**src/rtl/plt_pkg.sv**
```systemverilog
// Shared types for the PLT configuration sequencer.
// Mode encodings, sequencer states and config-width helper.
package plt_pkg;

  localparam logic [1:0] PLT_MODE_CFG  = 2'b00;
  localparam logic [1:0] PLT_MODE_USE  = 2'b01;
  localparam logic [1:0] PLT_MODE_TEST = 2'b10;
  localparam logic [1:0] PLT_MODE_IDLE = 2'b11;

  typedef enum logic [2:0] {
    S_IDLE,
    S_CLEAR,
    S_SHIFT,
    S_COMMIT,
    S_READBACK,
    S_CHECK,
    S_RUN
  } state_e;

  function automatic int cfg_width(input int n);
    return 4 * (n - 1);
  endfunction

endpackage

```
**src/rtl/plt_cfg_ctrl.sv**
```systemverilog
// Configuration sequencer for one PLT instance: load, read back,
// verify and commit a config word, then hold the PLT in usage mode.
module plt_cfg_ctrl
  import plt_pkg::*;
#(
  parameter int N         = 8,
  parameter int MAX_RETRY = 2,
  localparam int W        = cfg_width(N)
) (
  input  logic         clk,
  input  logic         rst_n,
  input  logic         cfg_valid,
  output logic         cfg_ready,
  input  logic [W-1:0] cfg_word,
  input  logic         cfg_fast,
  input  logic         cfg_abort,
  output logic [1:0]   plt_mode,
  output logic         plt_clear,
  output logic         plt_config_in,
  output logic         plt_scan_enable,
  output logic [W-1:0] plt_scan_in,
  input  logic [W-1:0] plt_scan_out,
  output logic         busy,
  output logic         done,
  output logic         err,
  output logic [1:0]   retries
);

  localparam int CW = $clog2(W);

  state_e         state_q, state_d;
  logic [W-1:0]   shadow_q, shadow_d;
  logic           fast_q, fast_d;
  logic [CW-1:0]  cnt_q, cnt_d;
  logic [1:0]     retries_q, retries_d;
  logic           done_q, done_d;
  logic           err_q, err_d;

  always_ff @(posedge clk or negedge rst_n) begin
    if (!rst_n) begin
      state_q   <= S_IDLE;
      shadow_q  <= '0;
      fast_q    <= 1'b0;
      cnt_q     <= '0;
      retries_q <= '0;
      done_q    <= 1'b0;
      err_q     <= 1'b0;
    end else begin
      state_q   <= state_d;
      shadow_q  <= shadow_d;
      fast_q    <= fast_d;
      cnt_q     <= cnt_d;
      retries_q <= retries_d;
      done_q    <= done_d;
      err_q     <= err_d;
    end
  end

  always_comb begin
    state_d   = state_q;
    shadow_d  = shadow_q;
    fast_d    = fast_q;
    cnt_d     = cnt_q;
    retries_d = retries_q;
    done_d    = 1'b0;
    err_d     = 1'b0;
    if (cfg_abort) begin
      state_d   = S_IDLE;
      shadow_d  = '0;
      fast_d    = 1'b0;
      cnt_d     = '0;
      retries_d = '0;
    end else begin
      unique case (state_q)
        S_IDLE, S_RUN: begin
          if (cfg_valid) begin
            state_d   = S_CLEAR;
            shadow_d  = cfg_word;
            fast_d    = cfg_fast;
            retries_d = '0;
          end
        end
        S_CLEAR: begin
          if (fast_q) begin
            state_d = S_COMMIT;
          end else begin
            state_d = S_SHIFT;
            cnt_d   = CW'(W - 1);
          end
        end
        // cnt_q is the bit index, so the chain sees the MSB first
        S_SHIFT: begin
          if (cnt_q == '0) state_d = S_READBACK;
          else             cnt_d   = cnt_q - 1'b1;
        end
        S_COMMIT: begin
          if (fast_q) begin
            state_d = S_READBACK;
          end else begin
            state_d = S_RUN;
            done_d  = 1'b1;
          end
        end
        S_READBACK: state_d = S_CHECK;
        S_CHECK: begin
          if (plt_scan_out == shadow_q) begin
            if (fast_q) begin
              state_d = S_RUN;
              done_d  = 1'b1;
            end else begin
              state_d = S_COMMIT;
            end
          end else if (!fast_q && 32'(retries_q) < MAX_RETRY) begin
            state_d   = S_CLEAR;
            retries_d = (retries_q == 2'd3) ? 2'd3 : retries_q + 2'd1;
          end else begin
            state_d = S_IDLE;
            err_d   = 1'b1;
          end
        end
        default: state_d = S_IDLE;
      endcase
    end
  end

  always_comb begin
    plt_mode        = PLT_MODE_IDLE;
    plt_clear       = 1'b0;
    plt_config_in   = 1'b0;
    plt_scan_enable = 1'b0;
    unique case (state_q)
      S_CLEAR:    plt_clear = 1'b1;
      S_SHIFT: begin
        plt_mode      = PLT_MODE_CFG;
        plt_config_in = shadow_q[cnt_q];
      end
      S_COMMIT: begin
        plt_mode        = PLT_MODE_CFG;
        plt_scan_enable = 1'b1;
      end
      S_READBACK: begin
        plt_mode        = PLT_MODE_TEST;
        plt_scan_enable = 1'b1;
      end
      S_RUN:      plt_mode = PLT_MODE_USE;
      default: ;
    endcase
  end

  assign cfg_ready   = (state_q == S_IDLE) || (state_q == S_RUN);
  assign busy        = !cfg_ready;
  assign plt_scan_in = shadow_q;
  assign done        = done_q;
  assign err         = err_q;
  assign retries     = retries_q;

endmodule
```
**config.mk**
```make
export PLATFORM = asap7
export DESIGN_NAME = plt_cfg_ctrl
export DESIGN_NICKNAME = d
export VERILOG_FILES = /design/src/rtl/plt_pkg.sv /design/src/rtl/plt_cfg_ctrl.sv
export SDC_FILE = /design/constraint.sdc
export NUM_CORES = 1
export LEC_CHECK = 0
export BUFFER_PORTS_ARGS = -buffer_cell BUFx2_ASAP7_75t_R
export CAP_MARGIN = 20
export CELL_PAD_IN_SITES_DETAIL_PLACEMENT = 1
export CELL_PAD_IN_SITES_GLOBAL_PLACEMENT = 2
export CORE_MARGIN = 1
export CORE_UTILIZATION = 35
export CORNER = TC
export CTS_CLUSTER_DIAMETER = 10
export DETAILED_ROUTE_END_ITERATION = 10
export GPL_TIMING_DRIVEN = 1
export PLACE_DENSITY_LB_ADDON = 0.25
export SYNTH_ARGS = -nofsm -noshare
export SYNTH_HDL_FRONTEND = slang
export SYNTH_SLANG_ARGS = --single-unit
```
**constraint.sdc**
```tcl
# times in ps, capacitances in fF
create_clock -name clk -period 550 [get_ports clk]
set_input_delay 27.5 -clock clk [delete_from_list [all_inputs] [get_ports clk]]
set_output_delay 27.5 -clock clk [all_outputs]
set_load 3 [all_outputs]
```
**asap7_excerpts/config.mk**
```make
# Excerpt of asap7/config.mk
# A value set with ?= is a default, which the design's own settings replace.
export DONT_USE_CELLS          = *x1p*_ASAP7* *xp*_ASAP7*
export DONT_USE_CELLS          += SDF* ICG*
export IO_PLACER_H             ?= M4
export IO_PLACER_V             ?= M5
export PLACE_DENSITY ?= 0.60
export MIN_ROUTING_LAYER       ?= M2
export MIN_CLK_ROUTING_LAYER   ?= M4
export MAX_ROUTING_LAYER       ?= M7
```
**asap7_excerpts/tech.lef**
```lef
# Excerpt of asap7/lef/asap7_tech_1x_201209.lef
LAYER M1
  TYPE ROUTING ;
  DIRECTION VERTICAL ;
  PITCH 0.036 ;
  WIDTH 0.018 ;
END M1
LAYER M2
  TYPE ROUTING ;
  DIRECTION HORIZONTAL ;
  WIDTH 0.018 ;
  PITCH 0.045 0.036 ;
END M2
LAYER M3
  TYPE ROUTING ;
  DIRECTION VERTICAL ;
  PITCH 0.036 ;
  WIDTH 0.018 ;
END M3
LAYER M4
  TYPE ROUTING ;
  DIRECTION HORIZONTAL ;
  PITCH 0.048 ;
  WIDTH 0.024 ;
END M4
LAYER M5
  TYPE ROUTING ;
  DIRECTION VERTICAL ;
  PITCH 0.048 ;
  WIDTH 0.024 ;
END M5
LAYER M6
  TYPE ROUTING ;
  DIRECTION HORIZONTAL ;
  PITCH 0.064 ;
  WIDTH 0.032 ;
END M6
LAYER M7
  TYPE ROUTING ;
  DIRECTION VERTICAL ;
  PITCH 0.064 ;
  WIDTH 0.032 ;
  TYPE ROUTING ;
  DIRECTION VERTICAL ;
END M7
# Excerpt of asap7/lef/asap7sc7p5t_28_R_1x_220121a.lef
SITE asap7sc7p5t
  CLASS CORE ;
  SIZE 0.054 BY 0.270 ;
END asap7sc7p5t
```
**asap7_excerpts/setRC.tcl**
```tcl
# Excerpt of asap7/setRC.tcl
# kohm/um and fF/um, for estimates until the routed wires are extracted.
set_layer_rc -layer M2 -resistance 4.62311E-02 -capacitance 1.84542E-01
set_layer_rc -layer M3 -resistance 3.63251E-02 -capacitance 1.53955E-01
set_layer_rc -layer M4 -resistance 2.03083E-02 -capacitance 1.89434E-01
set_layer_rc -layer M5 -resistance 1.93005E-02 -capacitance 1.71593E-01
set_layer_rc -layer M6 -resistance 1.18619E-02 -capacitance 1.76146E-01
set_layer_rc -layer M7 -resistance 1.25311E-02 -capacitance 1.47030E-01
set_wire_rc -signal -resistance 3.23151E-02 -capacitance 1.73323E-01
set_wire_rc -clock -resistance 5.13971E-02 -capacitance 1.44549E-01
```
**asap7_excerpts/cells.lib**
```liberty
/* Excerpt of the cell library that the flow read, with its values unchanged. Cells: for some kinds
   of gate, the type with the most instances after synthesis of run 1. Some cells of the worst setup
   path after synthesis of run 1 are included. Delay tables are given for some arcs of that path,
   cut to the rows and columns near its slews and loads. Where several tables fit an arc's edges,
   the slowest sets its delay; tables that set no delay on this path are left out. The other tables
   are samples, cut to their first index points. All files have the units and conditions of the
   first. Other cells, attributes and tables are omitted. */
/* asap7/lib/NLDM/asap7sc7p5t_AO_RVT_TT_nldm_211120.lib.gz */
library (asap7sc7p5t_AO_RVT_TT_nldm_211120) {
  delay_model : table_lookup;
  capacitive_load_unit (1,ff);
  leakage_power_unit : "1pW";
  time_unit : "1ps";
  voltage_unit : "1V";
  nom_temperature : 25;
  nom_voltage : 0.7;
  operating_conditions (PVT_0P7V_25C) {
    process : 1;
    temperature : 25;
    voltage : 0.7;
  }
  cell (AO21x1_ASAP7_75t_R) {
    area : 0.08748;
    leakage_power () {
      value : 121.333;
    }
    pin (Y) {
      direction : output;
      function : "(A1 * A2) + (B)";
    }
    pin (A1) {
      direction : input;
      capacitance : 0.556025;
    }
    pin (A2) {
      direction : input;
      capacitance : 0.57002;
    }
    pin (B) {
      direction : input;
      capacitance : 0.570737;
    }
  }
}
/* asap7/lib/NLDM/asap7sc7p5t_INVBUF_RVT_TT_nldm_220122.lib.gz */
library (asap7sc7p5t_INVBUF_RVT_TT_nldm_211120) {
  lu_table_template (delay_template_7x7_x1) {
    variable_1 : input_net_transition;
    variable_2 : total_output_net_capacitance;
  }
  cell (BUFx2_ASAP7_75t_R) {
    area : 0.0729;
    pin (Y) {
      direction : output;
      function : "A";
      timing () {
        related_pin : "A";
        timing_sense : positive_unate;
        timing_type : combinational;
        cell_fall (delay_template_7x7_x1) {
          index_1 ("20, 40, 80");
          index_2 ("2.88, 5.76, 11.52");
          values ( \
            "26.8191, 32.0155, 41.7962", \
            "33.4216, 38.7057, 48.4234", \
            "42.5447, 48.1008, 57.9234" \
          );
        }
      }
    }
    pin (A) {
      direction : input;
      capacitance : 0.534279;
    }
  }
  cell (INVx1_ASAP7_75t_R) {
    area : 0.04374;
    leakage_power () {
      value : 51.1588;
    }
    pin (Y) {
      direction : output;
      function : "!A";
    }
    pin (A) {
      direction : input;
      capacitance : 0.619928;
    }
  }
}
/* asap7/lib/NLDM/asap7sc7p5t_OA_RVT_TT_nldm_211120.lib.gz */
library (asap7sc7p5t_OA_RVT_TT_nldm_211120) {
  lu_table_template (delay_template_7x7_x1) {
    variable_1 : input_net_transition;
    variable_2 : total_output_net_capacitance;
  }
  cell (OA211x2_ASAP7_75t_R) {
    area : 0.11664;
    pin (Y) {
      direction : output;
      function : "(A1 * B * C) + (A2 * B * C)";
      timing () {
        related_pin : "B";
        timing_sense : positive_unate;
        timing_type : combinational;
        when : "(A1 * A2 * C)";
        cell_fall (delay_template_7x7_x1) {
          index_1 ("20, 40");
          index_2 ("1.44, 2.88");
          values ( \
            "40.1358, 44.159", \
            "47.7278, 51.6978" \
          );
        }
      }
    }
    pin (A1) {
      direction : input;
      capacitance : 0.488092;
    }
    pin (A2) {
      direction : input;
      capacitance : 0.516908;
    }
    pin (B) {
      direction : input;
      capacitance : 0.393812;
    }
    pin (C) {
      direction : input;
      capacitance : 0.404454;
    }
  }
}
/* asap7/lib/NLDM/asap7sc7p5t_SEQ_RVT_TT_nldm_220123.lib */
library (asap7sc7p5t_SEQ_RVT_TT_nldm_220123) {
  lu_table_template (delay_template_7x7) {
    variable_1 : input_net_transition;
    variable_2 : total_output_net_capacitance;
  }
  power_lut_template (passive_power_template_7x1) {
    variable_1 : input_transition_time;
  }
  cell (DFFASRHQNx1_ASAP7_75t_R) {
    area : 0.37908;
    leakage_power () {
      value : 288.555;
    }
    pin (QN) {
      direction : output;
      function : "IQN";
      timing () {
        related_pin : "CLK";
        timing_sense : non_unate;
        timing_type : rising_edge;
        cell_fall (delay_template_7x7) {
          index_1 ("5, 10, 20");
          index_2 ("2.88, 5.76, 11.52");
          values ( \
            "67.2161, 80.6453, 102.26", \
            "68.9454, 82.3745, 103.994", \
            "72.3062, 85.7377, 107.359" \
          );
        }
      }
    }
    pin (CLK) {
      direction : input;
      capacitance : 0.462899;
      internal_power () {
        when : "(!D * !RESETN * !SETN * !QN)";
        rise_power (passive_power_template_7x1) {
          index_1 ("5, 10");
          values ( \
            "0.267014, 0.264108" \
          );
        }
      }
    }
    pin (D) {
      direction : input;
      capacitance : 0.561679;
    }
    pin (RESETN) {
      direction : input;
      capacitance : 0.73979;
    }
    pin (SETN) {
      direction : input;
      capacitance : 1.07945;
    }
    ff (IQN,IQNN) {
      clear : "!SETN";
      clocked_on : "CLK";
      next_state : "!D";
      preset : "!RESETN";
    }
  }
}
/* asap7/lib/NLDM/asap7sc7p5t_SIMPLE_RVT_TT_nldm_211120.lib.gz */
library (asap7sc7p5t_SIMPLE_RVT_TT_nldm_211120) {
  lu_table_template (delay_template_7x7_x1) {
    variable_1 : input_net_transition;
    variable_2 : total_output_net_capacitance;
  }
  cell (AND3x1_ASAP7_75t_R) {
    area : 0.08748;
    leakage_power () {
      value : 100.76;
    }
    pin (Y) {
      direction : output;
      function : "(A * B * C)";
      timing () {
        related_pin : "C";
        timing_sense : positive_unate;
        timing_type : combinational;
        cell_fall (delay_template_7x7_x1) {
          index_1 ("5, 10, 20");
          index_2 ("0.72, 1.44");
          values ( \
            "15.2217, 17.9227", \
            "17.0598, 19.7513", \
            "20.4921, 23.1757" \
          );
        }
      }
    }
    pin (A) {
      direction : input;
      capacitance : 0.589755;
    }
    pin (B) {
      direction : input;
      capacitance : 0.553015;
    }
    pin (C) {
      direction : input;
      capacitance : 0.55229;
    }
  }
  cell (OR3x1_ASAP7_75t_R) {
    area : 0.08748;
    pin (Y) {
      direction : output;
      function : "(A) + (B) + (C)";
      timing () {
        related_pin : "B";
        timing_sense : positive_unate;
        timing_type : combinational;
        cell_fall (delay_template_7x7_x1) {
          index_1 ("5, 10, 20, 40");
          index_2 ("0.72, 1.44");
          values ( \
            "27.4302, 31.0292", \
            "28.5706, 32.1562", \
            "30.9661, 34.5532", \
            "35.4464, 39.0772" \
          );
        }
      }
      timing () {
        related_pin : "C";
        timing_sense : positive_unate;
        timing_type : combinational;
        cell_fall (delay_template_7x7_x1) {
          index_1 ("5, 10");
          index_2 ("0.72, 1.44");
          values ( \
            "27.9606, 31.5357", \
            "29.074, 32.6708" \
          );
        }
      }
    }
    pin (A) {
      direction : input;
      capacitance : 0.591509;
    }
    pin (B) {
      direction : input;
      capacitance : 0.553062;
    }
    pin (C) {
      direction : input;
      capacitance : 0.553348;
    }
  }
}
```
### Word level (Yosys, flattened, before mapping)

Cells that the tools add are included.

| storage, ports and cells | value |
|---|---|
| word-level logic and storage cells | 82 |
| register bits after elaboration | 41 |
| bits of input ports | 61 |
| output and inout bits | 39 |

| cells by class | value |
|---|---|
| equal/unequal tests | 14 |
| multiplexer cells | 40 |
| magnitude comparators | 2 |
| reductions and logical operators | 17 |
| add/sub/neg operators | 2 |

Operator list:

| operator | count |
|---|---|
| $mux 28 | 3 |
| $eq 28x28->1 | 1 |
| $ne 3x3->1 const B | 6 |
| $pmux 3 s6 | 1 |
| $mux 1 | 17 |
| $mux 3 | 5 |
| $mux 5 | 3 |
| $mux 2 | 6 |
| $pmux 5 s2 | 1 |
| $eq 3x3->1 const B | 3 |
| $eq 3x2->1 const B | 2 |
| $lt 5x6->1 const B | 1 |
| $pmux 2 s3 | 1 |
| $reduce_bool 3->1 | 2 |
| $reduce_or 2->1 | 3 |
| $bmux 1 s5 | 1 |
| $logic_not 5->1 | 1 |
| $sub 5x1->5 const B | 1 |
| $pmux 2 s2 | 1 |
| $reduce_and 2->1 | 2 |
| $reduce_and 4->1 | 1 |
| $reduce_bool 2->1 | 2 |
| $eq 3x1->1 const B | 1 |
| $logic_not 3->1 | 1 |
| other kinds (8) | 9 |

### Depth between registers and ports, before layout

Gate-level depths: netlist of run 1.

| logic depth | value |
|---|---|
| depth after elaboration | 6 |
| depth in mapped cells | 8 |
| mapped depth without buffers | 6 |

### Worst setup path before layout of run 1

No wires, ideal clock.

| path | value |
|---|---|
| path kind | reg2out |
| start | reg cnt_q[1] |
| end | out plt_config_in |
| buffers on the path | 1 |
| cell stages (with the launch flop) | 7 |
| data arrival time | 245.4 ps |
| data required time | 522.5 ps |
| setup slack | 277.1 ps |
| cell sequence | DFFASRHQNx1 > BUFx2 > OA211x2 > OR3x1 > AND3x1 > OR3x1 > AND3x1 |

| on the way | value |
|---|---|
| cells in the longest elaborated chain, start to end | 3 |

RTL lines:

| item | RTL line | source |
|---|---|---|
| from (decl) | plt_cfg_ctrl.sv:34 | `logic [CW-1:0] cnt_q, cnt_d;` |
| from (signal assigned) | plt_cfg_ctrl.sv:52 | `cnt_q <= cnt_d;` |
| $bmux 1 s5 | plt_cfg_ctrl.sv:135 | `plt_config_in = shadow_q[cnt_q];` |
| $mux 1 (not written as such) | plt_cfg_ctrl.sv:135 |  |
| $mux 1 | plt_cfg_ctrl.sv:131 | `unique case (state_q)` |
| to (decl) | plt_cfg_ctrl.sv:19 | `output logic plt_config_in,` |

No other way between the ends. The select of a mux whose other input is x is not followed.

### Worst setup path after layout of run 1

Ends and elaborated chain as after synthesis.

### Use of the excerpt's cells after synthesis of run 1

Cells by type:

| cell | count | total area (um2) |
|---|---|---|
| INVx1 | 45 | 1.968 |
| DFFASRHQNx1 | 41 | 15.542 |
| AND3x1 | 40 | 3.499 |
| AO21x1 | 39 | 3.412 |
| OA211x2 | 19 | 2.216 |
| BUFx2 | 12 | 0.875 |
| OR3x1 | 7 | 0.612 |
| other types (23) | 98 | 11.810 |
| all cells | 301 | 39.935 |

### Slew, load and delay along the worst setup path after synthesis of run 1

No wires, ideal clock.

| launch | value |
|---|---|
| path kind | reg2out |
| launch clock arrival | 0.0 ps |

Arcs:

| cell | timing arc | edge in and out | input slew (ps) | load capacitance (fF) | cell delay (ps) | arrival at the output (ps) |
|---|---|---|---|---|---|---|
| DFFASRHQNx1 | CLK -> QN | rise -> fall | 0.0 | 3.99 | 70.6 | 70.6 |
| BUFx2 | A -> Y | fall -> fall | 45.2 | 5.32 | 39.1 | 109.8 |
| OA211x2 | B -> Y | fall -> fall | 23.1 | 0.55 | 38.8 | 148.6 |
| OR3x1 | B -> Y | fall -> fall | 12.5 | 0.54 | 28.3 | 176.9 |
| AND3x1 | C -> Y | fall -> fall | 10.9 | 0.55 | 16.7 | 193.6 |
| OR3x1 | C -> Y | fall -> fall | 7.3 | 0.59 | 27.8 | 221.4 |
| AND3x1 | A -> Y | fall -> fall | 11.1 | 3.00 | 23.9 | 245.4 |

| at the end point | value |
|---|---|
| data arrival time | 245.4 ps |
| data required time | 522.5 ps |
| setup slack | 277.1 ps |

==> results.yml, run 1 <==
route:
  wl_m2_microns: 464
  ant_nets: 0
  wl_microns: 1105
  wl_m4_microns: 80
  first_pass_iters: 3
  vias: 3350
  wl_per_cell_microns: 2.054
  vias_per_cell: 6.227
  drc: 0
  drt_iter0_drc: 66
  wl_m3_microns: 513
critical_path:
  worstSetupPathType: "reg -> out"
  crit_end: "plt_config_in"
  required_ps: 523
  crit_path_start_kind: "flop"
  critPathMaxFanout: 15
  setup.worst_path.end_class: "primary output"
  crit_arrival_ps: 390
  r2r_setup_slack_ps: 205
  cp-startpoint: "cnt_q[1]"
  rr_endpoint: "plt_scan_in[20]"
  crit-reg2reg-launch: "state_q[1]"
  reg2reg_depth: 5
clocking:
  cts.sink_count: 41
  post_cts.resized_instances: 0
  clkTransAtPathRegs_ps: 26
  tritoncts: "done"
  numCtsBuffers: 5
  postCtsHoldBufs: 18
  cts_setup_buffers: 0
  clock_path_buffers: 2
  root_buffer: "BUFx4"
  clock_latency_ps: 58
  cts_max_level: 2
power:
  intPower_mw: 0.2053
  clkPwrFrac_pct: 14.9
  p_seq_share_pct: 31.1
  power_mw: 0.3593
  combinationalPowerShare_pct: 54.0
  p_sw_mw: 0.1540
  ir_drop_mv: 1.813
  p_leak_nw: 36.76
  p_per_area_nw_per_um2: 6801
  sw_frac_of_total_pct: 42.85
timing:
  setup_viol: 0
  fin_crit_sh_pct: 75.89
  skew_ps: 4.612
  period_needed_ps: 417.4
  worst_pin_slew_ps: 222.6
  hold_viol_final: 0
  final.setup.tns_ps: 0
  timing.fmax_mhz: 2396
  maxSlewHeadroom_pct: 30.45
  drv_slew: 0
  rsz0062_at_grt: "no"
synthesis:
  syn-cell-area_sq_um: 39.94
  ys_types: 30
  syn-instance-count: 301
  syn_avg_cell_area_sq_um: 0.1327
  synth_warnings: 1
  yosysSeqAreaShare_pct: 38.92
  async_reset_ff_share_pct: 100.0
  ys_seq_elements: 41
  ys.flop_type: "DFFASRHQNx1"
floorplanning:
  coreArea_sq_um: 112.0
  die_x_microns: 12.68
  initial_core_util_pct: 35.65
  ioPinCount: 100
  row_count: 39
  die_area_sq_um: 160.8
  die_height_microns: 12.68
grt:
  grt_pass1_vias: 3313
  overflow: 0
  grt_max_degree: 42
  track_usage_pct: 8.439
  grt_pass1_wl_microns: 1726
final_layout:
  antenna-diode-count: 0
  syn_to_final_growth_pct: 32.31
  drive_gt1_share_pct: 40.22
  fillerInstances: 823
  fin_nets: 521
placed_design:
  post-dp-hpwl_microns: 810.7
  gp_congestion: 0.5543
  portBuffers: 99
run_status:
  status: "completed"
worst_hold_path:
  hp-class: "in -> reg"
  min_path_cells: 3
run:
  cap_violations: 0
metal layers:
metal	up-vias	share of wire, %	GRT usage (%)
M7	-	0	0
M6	0	0	0
M5	0	4.2	2.712
M4	49	7.2	2.699
M3	168	46	16.02
M2	1859	42	20.08
M1	1274	-	-
worst max-delay path, cell delays in order, from the launching register on:
cell	delay [ps]
DFFASRHQNx1	108
INVx1	47
OA211x2	53
OR3x1	30
AND3x1	18
OR3x1	29
AND3x1	19
BUFx2	25
final cells by class:
type	count	area, sq um	share of cell area, %
tie cells	41	1.793	3.394
repair buffers	129	9.433	17.85
well taps	78	2.274	4.305
flip-flops and latches	41	15.54	29.42
multi-input cells	195	20.95	39.65
clock buffers	7	0.7582	1.435
inverters	47	2.085	3.946
how the worst min path moves through the flow:
stage,startpoint,slack [ps],to
detailed placement,cfg_abort,61,cnt_q[3]
global placement,cfg_abort,60,cnt_q[4]
global route,cfg_word[3],0.4,plt_scan_in[3]
floorplan,rst_n,6,cnt_q[0]
finish,cfg_word[5],2,plt_scan_in[5]
CTS,cfg_word[11],0.04,plt_scan_in[11]
sequential cells by signal (all words and copies together), names as in the netlist:
name and cells:
err 1, state_q 3, cnt_q 5, retries 2
plt_scan_in 28, fast_q 1, done 1
cell families after synthesis:
logic type                after synthesis  share of synthesized area, %
buffers and inverters                  64                         8.507
xor gates and xnor gates               29                         12.27
AOI/OAI and AO/OA                      75                         19.39
other                                   1                        0.1095
and+or+nand+nor                        91                         20.81
DFF                                    41                         38.92
cells in the final DEF, fill, tap and decap left out:
cell type and instances:
AOI211x1 3, OR4x1 2, INVx2 2, INVx1 45, AND3x1 40, AO21x2 2
NOR2x1 4, AND4x2 1, AO32x1 3, AO21x1 39, AO22x2 1, OA211x2 19
AOI21x1 4, AND2x4 1, TIEHIx1 41, XOR2x1 16, BUFx2 128, AND2x2 5
NAND2x1 17, XOR2x2 12, DFFASRHQNx1 41, BUFx8 1, AND5x1 1, XNOR2x1 1
OAI21x1 1, OA21x2 3, AND3x2 2, BUFx3 2, BUFx4 5, OR4x2 1
OR3x1 7, AND4x1 10
power groups by stage:
stage | registers, mW | clock network, mW | logic [mW]
global route | 0.114 | 0.0573 | 0.204
global placement | 0.114 | 0 | 0.190
floorplan | 0.105 | 0 | 0.159
finish | 0.112 | 0.0537 | 0.194
detailed placement | 0.114 | 0 | 0.191
CTS | 0.112 | 0.0542 | 0.194
per-stage QoR:
step | cell area (sq um) | instances | hold WS [ps] | worst slack (ps) | util, %
2_1_floorplan | 41.68 | 341 | 6.337 | 277.1 | -
3_3_place_gp | 50.04 | 503 | 59.80 | 204.2 | 44.67
3_5_place_dp | 50.04 | 503 | 60.69 | 204.6 | 44.67
4_1_cts | 52.11 | 528 | 0.03800 | 137.4 | 46.52
5_1_grt | 52.84 | 538 | 0.4034 | 122.7 | 47.17
6_report | 52.84 | 538 | 2.130 | 132.6 | 47.17
cells in the mapped netlist (2+ instances only):
master       number  area [sq um]
AOI21x1           4        0.4666
OA21x2            3        0.3062
DFFASRHQNx1      41         15.54
AND4x1           10         1.021
AOI211x1          3        0.5249
AND2x2            5        0.4374
AO21x2            2        0.2041
AND3x1           40         3.499
INVx2             2        0.1166
AND3x2            2        0.2041
AO21x1           39         3.412
AO32x1            3        0.3499
NAND2x1          17         1.487
NOR2x1            4        0.3499
XOR2x2           12         1.925
BUFx2            12        0.8748
OA211x2          19         2.216
OR4x1             2        0.2041
BUFx3             5        0.4374
INVx1            45         1.968
OR3x1             7        0.6124
XOR2x1           16         2.799
(Power assumes the default switching activity.)
==> run 2: changes to the inputs <==
--- a/config.mk
+++ b/config.mk
@@ -10,7 +10,7 @@
 export CELL_PAD_IN_SITES_DETAIL_PLACEMENT = 1
 export CELL_PAD_IN_SITES_GLOBAL_PLACEMENT = 2
 export CORE_MARGIN = 1
-export CORE_UTILIZATION = 35
+export CORE_UTILIZATION = 33
 export CORNER = TC
 export CTS_CLUSTER_DIAMETER = 10
 export DETAILED_ROUTE_END_ITERATION = 10
==> constraint.sdc (replaced) <==
# times in ps, capacitances in fF
create_clock -name clk -period 390 [get_ports clk]
set_input_delay 19.5 -clock clk [delete_from_list [all_inputs] [get_ports clk]]
set_output_delay 19.5 -clock clk [all_outputs]
set_load 3 [all_outputs]
==> run 2 against run 1 <==
- critical path depth did not move
- power up 47%
- final area rose by 1.7%
- hold slack gained 0.87 ps
- worst setup slack worse by 120 ps
- via count is 3.7% higher
- combinational power is 47% higher
- cell count is 1.7% higher
- routed wire length rose by 2.2%
- first-iteration DRC count is 4.5% lower
- highest routed layer unchanged
- register-to-register slack got worse by 120 ps
- clock power up 70%
==> results.yml, run 2 (synthesis gave the netlist of run 1 again) <==
run_status:
  status: "completed"
placed_design:
  gp_congestion: 0.5499
  portBuffers: 99
  place_ws_ps: 65.79
  post-dp-hpwl_microns: 825
grt:
  use_m4_pct: 2.584
  overflow: 0
  globalRoute.busiestLayer: "M2"
  grtUsagem3_pct: 16.09
  grt_max_degree: 42
  grt_pass1_wl_microns: 1744
  grt_pass1_vias: 3431
  track_usage_pct: 8.230
  m2_usage_pct: 19.16
critical_path:
  r2r_setup_slack_ps: 85
  critPathMaxFanout: 31
  path_delay_family: "buffers and inverters"
  crit-reg2reg-launch: "plt_scan_in[20]"
  reg2reg_depth: 6
  crit_chain: "BUFx3 -> INVx1 -> OA211x2 -> OA211x2 -> OR4x1 -> AND3x1 -> BUFx2"
  crit_arrival_ps: 354
  crit_slowest_cell: "DFFASRHQNx1"
  cpMostUsedCell: "OA211x2"
  path_buf_inv: 3
  crit_path_start_kind: "flop"
  required_ps: 371
  setup.worst_path.end_class: "primary output"
  rr_endpoint: "retries[0]"
  max_stage_delay_ps: 57
  worstSetupPathType: "reg -> out"
timing:
  worst_slack_ps: 16.02
  skew_ps: 4.589
  hold_viol_final: 0
  fin_crit_sh_pct: 95.89
  final.setup.tns_ps: 0
  drv_slew: 0
  setup_viol: 0
  rsz0062_at_grt: "no"
  maxSlewHeadroom_pct: 39.83
  timing.fmax_mhz: 2674
  worst_pin_slew_ps: 192.6
  period_needed_ps: 374.0
worst_hold_path:
  min_path_cells: 3
  hold_start: "cfg_abort"
  hp-class: "in -> reg"
  holdPathEnd: "cnt_q[4]"
floorplanning:
  ioPinCount: 100
  die_height_microns: 13
  coreArea_sq_um: 118.4
  die_x_microns: 13
  die_area_sq_um: 169.0
  initial_core_util_pct: 33.73
  row_count: 40
final_layout:
  largest_register_ffs: 28
  fillerInstances: 851
  fin_util_pct: 45.39
  layout_common_cells: "BUFx2, INVx1, DFFASRHQNx1, TIEHIx1, AND3x1"
  syn_to_final_growth_pct: 34.57
  antenna-diode-count: 0
  drive_gt1_share_pct: 41.11
  fin_nets: 527
  layout_commonest_cell: "BUFx2"
power:
  p_per_area_nw_per_um2: 9831
  power_mw: 0.5283
  ir_drop_mv: 3.614
  p_leak_nw: 38.02
route:
  first_pass_iters: 2
  vias: 3475
  drc: 0
  wl_microns: 1129
  ant_nets: 0
  vias_per_cell: 6.353
  drt_iter0_drc: 63
  wl_per_cell_microns: 2.064
clocking:
  root_buffer: "BUFx4"
  cts_max_level: 2
  clock_path_buffers: 2
  clock_latency_ps: 58
  cts.sink_count: 41
  numCtsBuffers: 5
  tritoncts: "done"
  clkTransAtPathRegs_ps: 24
run:
  cap_violations: 0
[run 2: cell types whose count changed in the layout (fill, tap and decap cells not counted)]
cell	previous run	this run
BUFx2	128	130
BUFx6f	0	1
BUFx8	1	2
BUFx10	0	1
BUFx3	2	4
[run 2: routing by layer]
layer	part of all wire (%)	wire, microns	up-vias
M7	0	0	-
M6	0	0	0
M5	4.2	47	0
M4	9.0	102	46
M3	46	520	194
M2	41	458	1950
M1	-	-	1285
[run 2: worst max path at each step]
stage	slack, ps	start	cells after the start	end
final	16	cnt_q[0]	7	plt_config_in
after global routing	5	cnt_q[0]	7	plt_config_in
after CTS	14	cnt_q[0]	7	plt_config_in
after detailed placement	66	cnt_q[1]	7	plt_config_in
after global placement	71	cnt_q[1]	7	plt_config_in
after floorplan	119	plt_scan_in[8]	6	done
[run 2: power breakdown]
group / switching, mW / internal [mW] / total [mW]
Clock: 0.0406 / 0.0509 / 0.0915
Sequential: 0.0302 / 0.122 / 0.152
Combinational: 0.147 / 0.138 / 0.285
[run 2: cell type report]
cell class	instances	area (sq um)	share of cell area, %
tie cells	41	1.793	3.337
repair buffers	135	9.973	18.56
well taps	80	2.333	4.341
clock buffers	8	1.064	1.980
flip-flops and latches	41	15.54	28.92
multi-input cells	195	20.95	38.99
inverters	47	2.085	3.880
[run 2: per-stage QoR]
stage                     instance area (sq um)  std cells  hold WS [ps]
after floorplan                           41.68        341        -1.663
after global placement                    50.18        506         51.33
after detailed placement                  50.18        506         52.73
after CTS                                 53.74        547         2.163
after global routing                      53.74        547         2.032
final                                     53.74        547         2.998
[run 2: worst reg2reg max path, stage delays in order, from the launching register on]
cell         delay [ps]
DFFASRHQNx1          80
XOR2x1               30
AND4x1               34
AND4x1               37
AND4x2               53
OR4x1                26
AND3x2               28
[run 2: what timing repair did]
item,CTS,global route
setup buffers,2,0
endpoints found under the setup margin,1,0
hold buffers,31,0
endpoints found under the hold margin,64,0
gates resized for setup,0,0
==> run 3: changes to the inputs <==
--- a/config.mk
+++ b/config.mk
@@ -7,10 +7,10 @@
 export LEC_CHECK = 0
 export BUFFER_PORTS_ARGS = -buffer_cell BUFx2_ASAP7_75t_R
 export CAP_MARGIN = 20
-export CELL_PAD_IN_SITES_DETAIL_PLACEMENT = 1
-export CELL_PAD_IN_SITES_GLOBAL_PLACEMENT = 2
+export CELL_PAD_IN_SITES_DETAIL_PLACEMENT = 0
+export CELL_PAD_IN_SITES_GLOBAL_PLACEMENT = 1
 export CORE_MARGIN = 1
-export CORE_UTILIZATION = 33
+export CORE_UTILIZATION = 40
 export CORNER = TC
 export CTS_CLUSTER_DIAMETER = 10
 export DETAILED_ROUTE_END_ITERATION = 10
==> run 3 against run 2 <==
- final area is 0.73% lower
- register-to-register slack worse by 29 ps
- cell count is 1.3% lower
- power is 3.4% lower
- worst setup slack hardly changed
- non-clock buffer count is 1 higher
- sequential share of layout area is 0.21 points higher
- count of clock-buffer cells in the layout stayed put
- sequential power hardly changed
- clock power is 14% lower
- maximum frequency hardly changed
- sequential cell count stayed put
- highest routed layer unchanged
==> results.yml, run 3 (synthesis gave the netlist of run 1 again) <==
run_status:
  status: "completed"
timing:
  worst_slack_ps: 16.07
  final.setup.tns_ps: 0
  drv_slew: 0
  maxSlewHeadroom_pct: 42.11
  fin_crit_sh_pct: 95.88
  setup_viol: 0
  period_needed_ps: 373.9
  worst_pin_slew_ps: 185.3
  rsz0062_at_grt: "no"
  skew_ps: 6.577
  hold_viol_final: 0
  timing.fmax_mhz: 2674
final_layout:
  syn_to_final_growth_pct: 33.59
  fin_util_pct: 55.24
  largest_register_ffs: 28
  fillerInstances: 566
  antenna-diode-count: 0
  fin_nets: 528
  layout_commonest_cell: "BUFx2"
  layout_common_cells: "BUFx2, INVx1, DFFASRHQNx1, TIEHIx1, AND3x1"
  drive_gt1_share_pct: 41.24
  layout.cells.non_filler: 540
clocking:
  clock_latency_ps: 56
  tritoncts: "done"
  cts.sink_count: 41
  root_buffer: "BUFx2"
  cts_setup_buffers: 0
  clock_path_buffers: 2
  clkTransAtPathRegs_ps: 42
  cts_max_level: 2
  numCtsBuffers: 5
critical_path:
  crit_chain: "BUFx3 -> INVx1 -> OA211x2 -> OA211x2 -> OR4x1 -> AND3x1 -> BUFx2"
  worstSetupPathType: "reg -> out"
  cpMostUsedCell: "OA211x2"
  crit_slowest_cell: "DFFASRHQNx1"
  max_stage_delay_ps: 61
  required_ps: 371
  setup.worst_path.end_class: "primary output"
  crit_arrival_ps: 354
  critPathMaxFanout: 31
  crit_path_start_kind: "flop"
power:
  ir_drop_mv: 3.183
  p_per_area_nw_per_um2: 9566
  p_leak_nw: 37.60
floorplanning:
  row_count: 36
  initial_core_util_pct: 41.35
  die_height_microns: 11.99
  die_x_microns: 11.99
  coreArea_sq_um: 96.58
  die_area_sq_um: 143.8
  ioPinCount: 100
placed_design:
  portBuffers: 99
  dp_cells: 499
  post-dp-hpwl_microns: 775.3
  gp_congestion: 0.5541
  place_ws_ps: 63.17
route:
  first_pass_iters: 4
  vias: 3444
  wl_per_cell_microns: 1.869
  ant_nets: 0
  drt_iter0_drc: 122
  wl_microns: 1009
  vias_per_cell: 6.378
  drc: 0
grt:
  grt_max_degree: 42
  overflow: 0
  track_usage_pct: 8.709
  grt_pass1_wl_microns: 1660
  grt_pass1_vias: 3431
run:
  cap_violations: 0
worst_hold_path:
  hp-class: "in -> reg"
[run 3: cell types whose count changed in the layout (fill, tap and decap cells not counted)]
cell / previous run / this run
BUFx2: 130 / 138
BUFx4: 5 / 0
BUFx8: 2 / 0
BUFx10: 1 / 2
BUFx3: 4 / 3
[run 3: routing by layer]
layer	wire, microns	global-route usage [%]
M2	389	20.38
M3	474	16.80
M4	108	3.122
M5	37	2.385
M6	0	0
M7	0	0
[run 3: repair_timing]
| action | 4_1_cts | 5_1_grt |
|---|---|---|
| endpoints found under the hold margin | 66 | 0 |
| hold buffers | 33 | 0 |
| resized for setup | 0 | 0 |
[run 3: critical path: cells and delay by family (launching register included)]
| family | cells | cell delay, ps |
|---|---|---|
| buf+inv | 3 | 105 |
| compound gates | 2 | 77 |
| flops | 1 | 61 |
| simple gates | 2 | 54 |
[run 3: through the flow]
| stage | hold WS (ps) | cell area [sq um] | power (mW) |
|---|---|---|---|
| 6_report | 3.623 | 53.35 | 0.5103 |
| 5_1_grt | 1.923 | 53.35 | 0.5317 |
| 4_1_cts | 3.374 | 53.35 | 0.5128 |
| 3_5_place_dp | 50.01 | 50.10 | 0.4300 |
| 3_3_place_gp | 50.78 | 50.10 | 0.4292 |
| 2_1_floorplan | -1.663 | 41.68 | 0.3723 |
[run 3: path summary, 6_finish.rpt]
kind                               from              end  cells after the start  slack [ps]
max                            cnt_q[0]    plt_config_in                      7          16
min                        cfg_word[11]  plt_scan_in[11]                      4           4
max reg2reg                  state_q[1]  plt_scan_in[12]                      6          56
min reg2reg                  retries[1]       retries[1]                      1          66
max in group asynchronous         rst_n  plt_scan_in[14]                      2         341
min in group asynchronous         rst_n       state_q[2]                      2           9
[run 3: final cells by class]
cell class / instances / area [sq um] / share of cell area [%]
Tie cell: 41 / 1.793 / 3.362
Inverter: 47 / 2.085 / 3.908
Multi-Input combinational cell: 195 / 20.95 / 39.27
Clock buffer: 8 / 0.8456 / 1.585
Sequential cell: 41 / 15.54 / 29.13
Timing Repair Buffer: 136 / 10.03 / 18.80
Tap cell: 72 / 2.100 / 3.936
[run 3: report_power, final]
group	total, mW	internal [mW]	switching, mW	leakage, nW
Sequential	0.151	0.121	0.0296	6.44
Combinational	0.281	0.136	0.145	30.1
Clock	0.0785	0.0370	0.0415	1.02
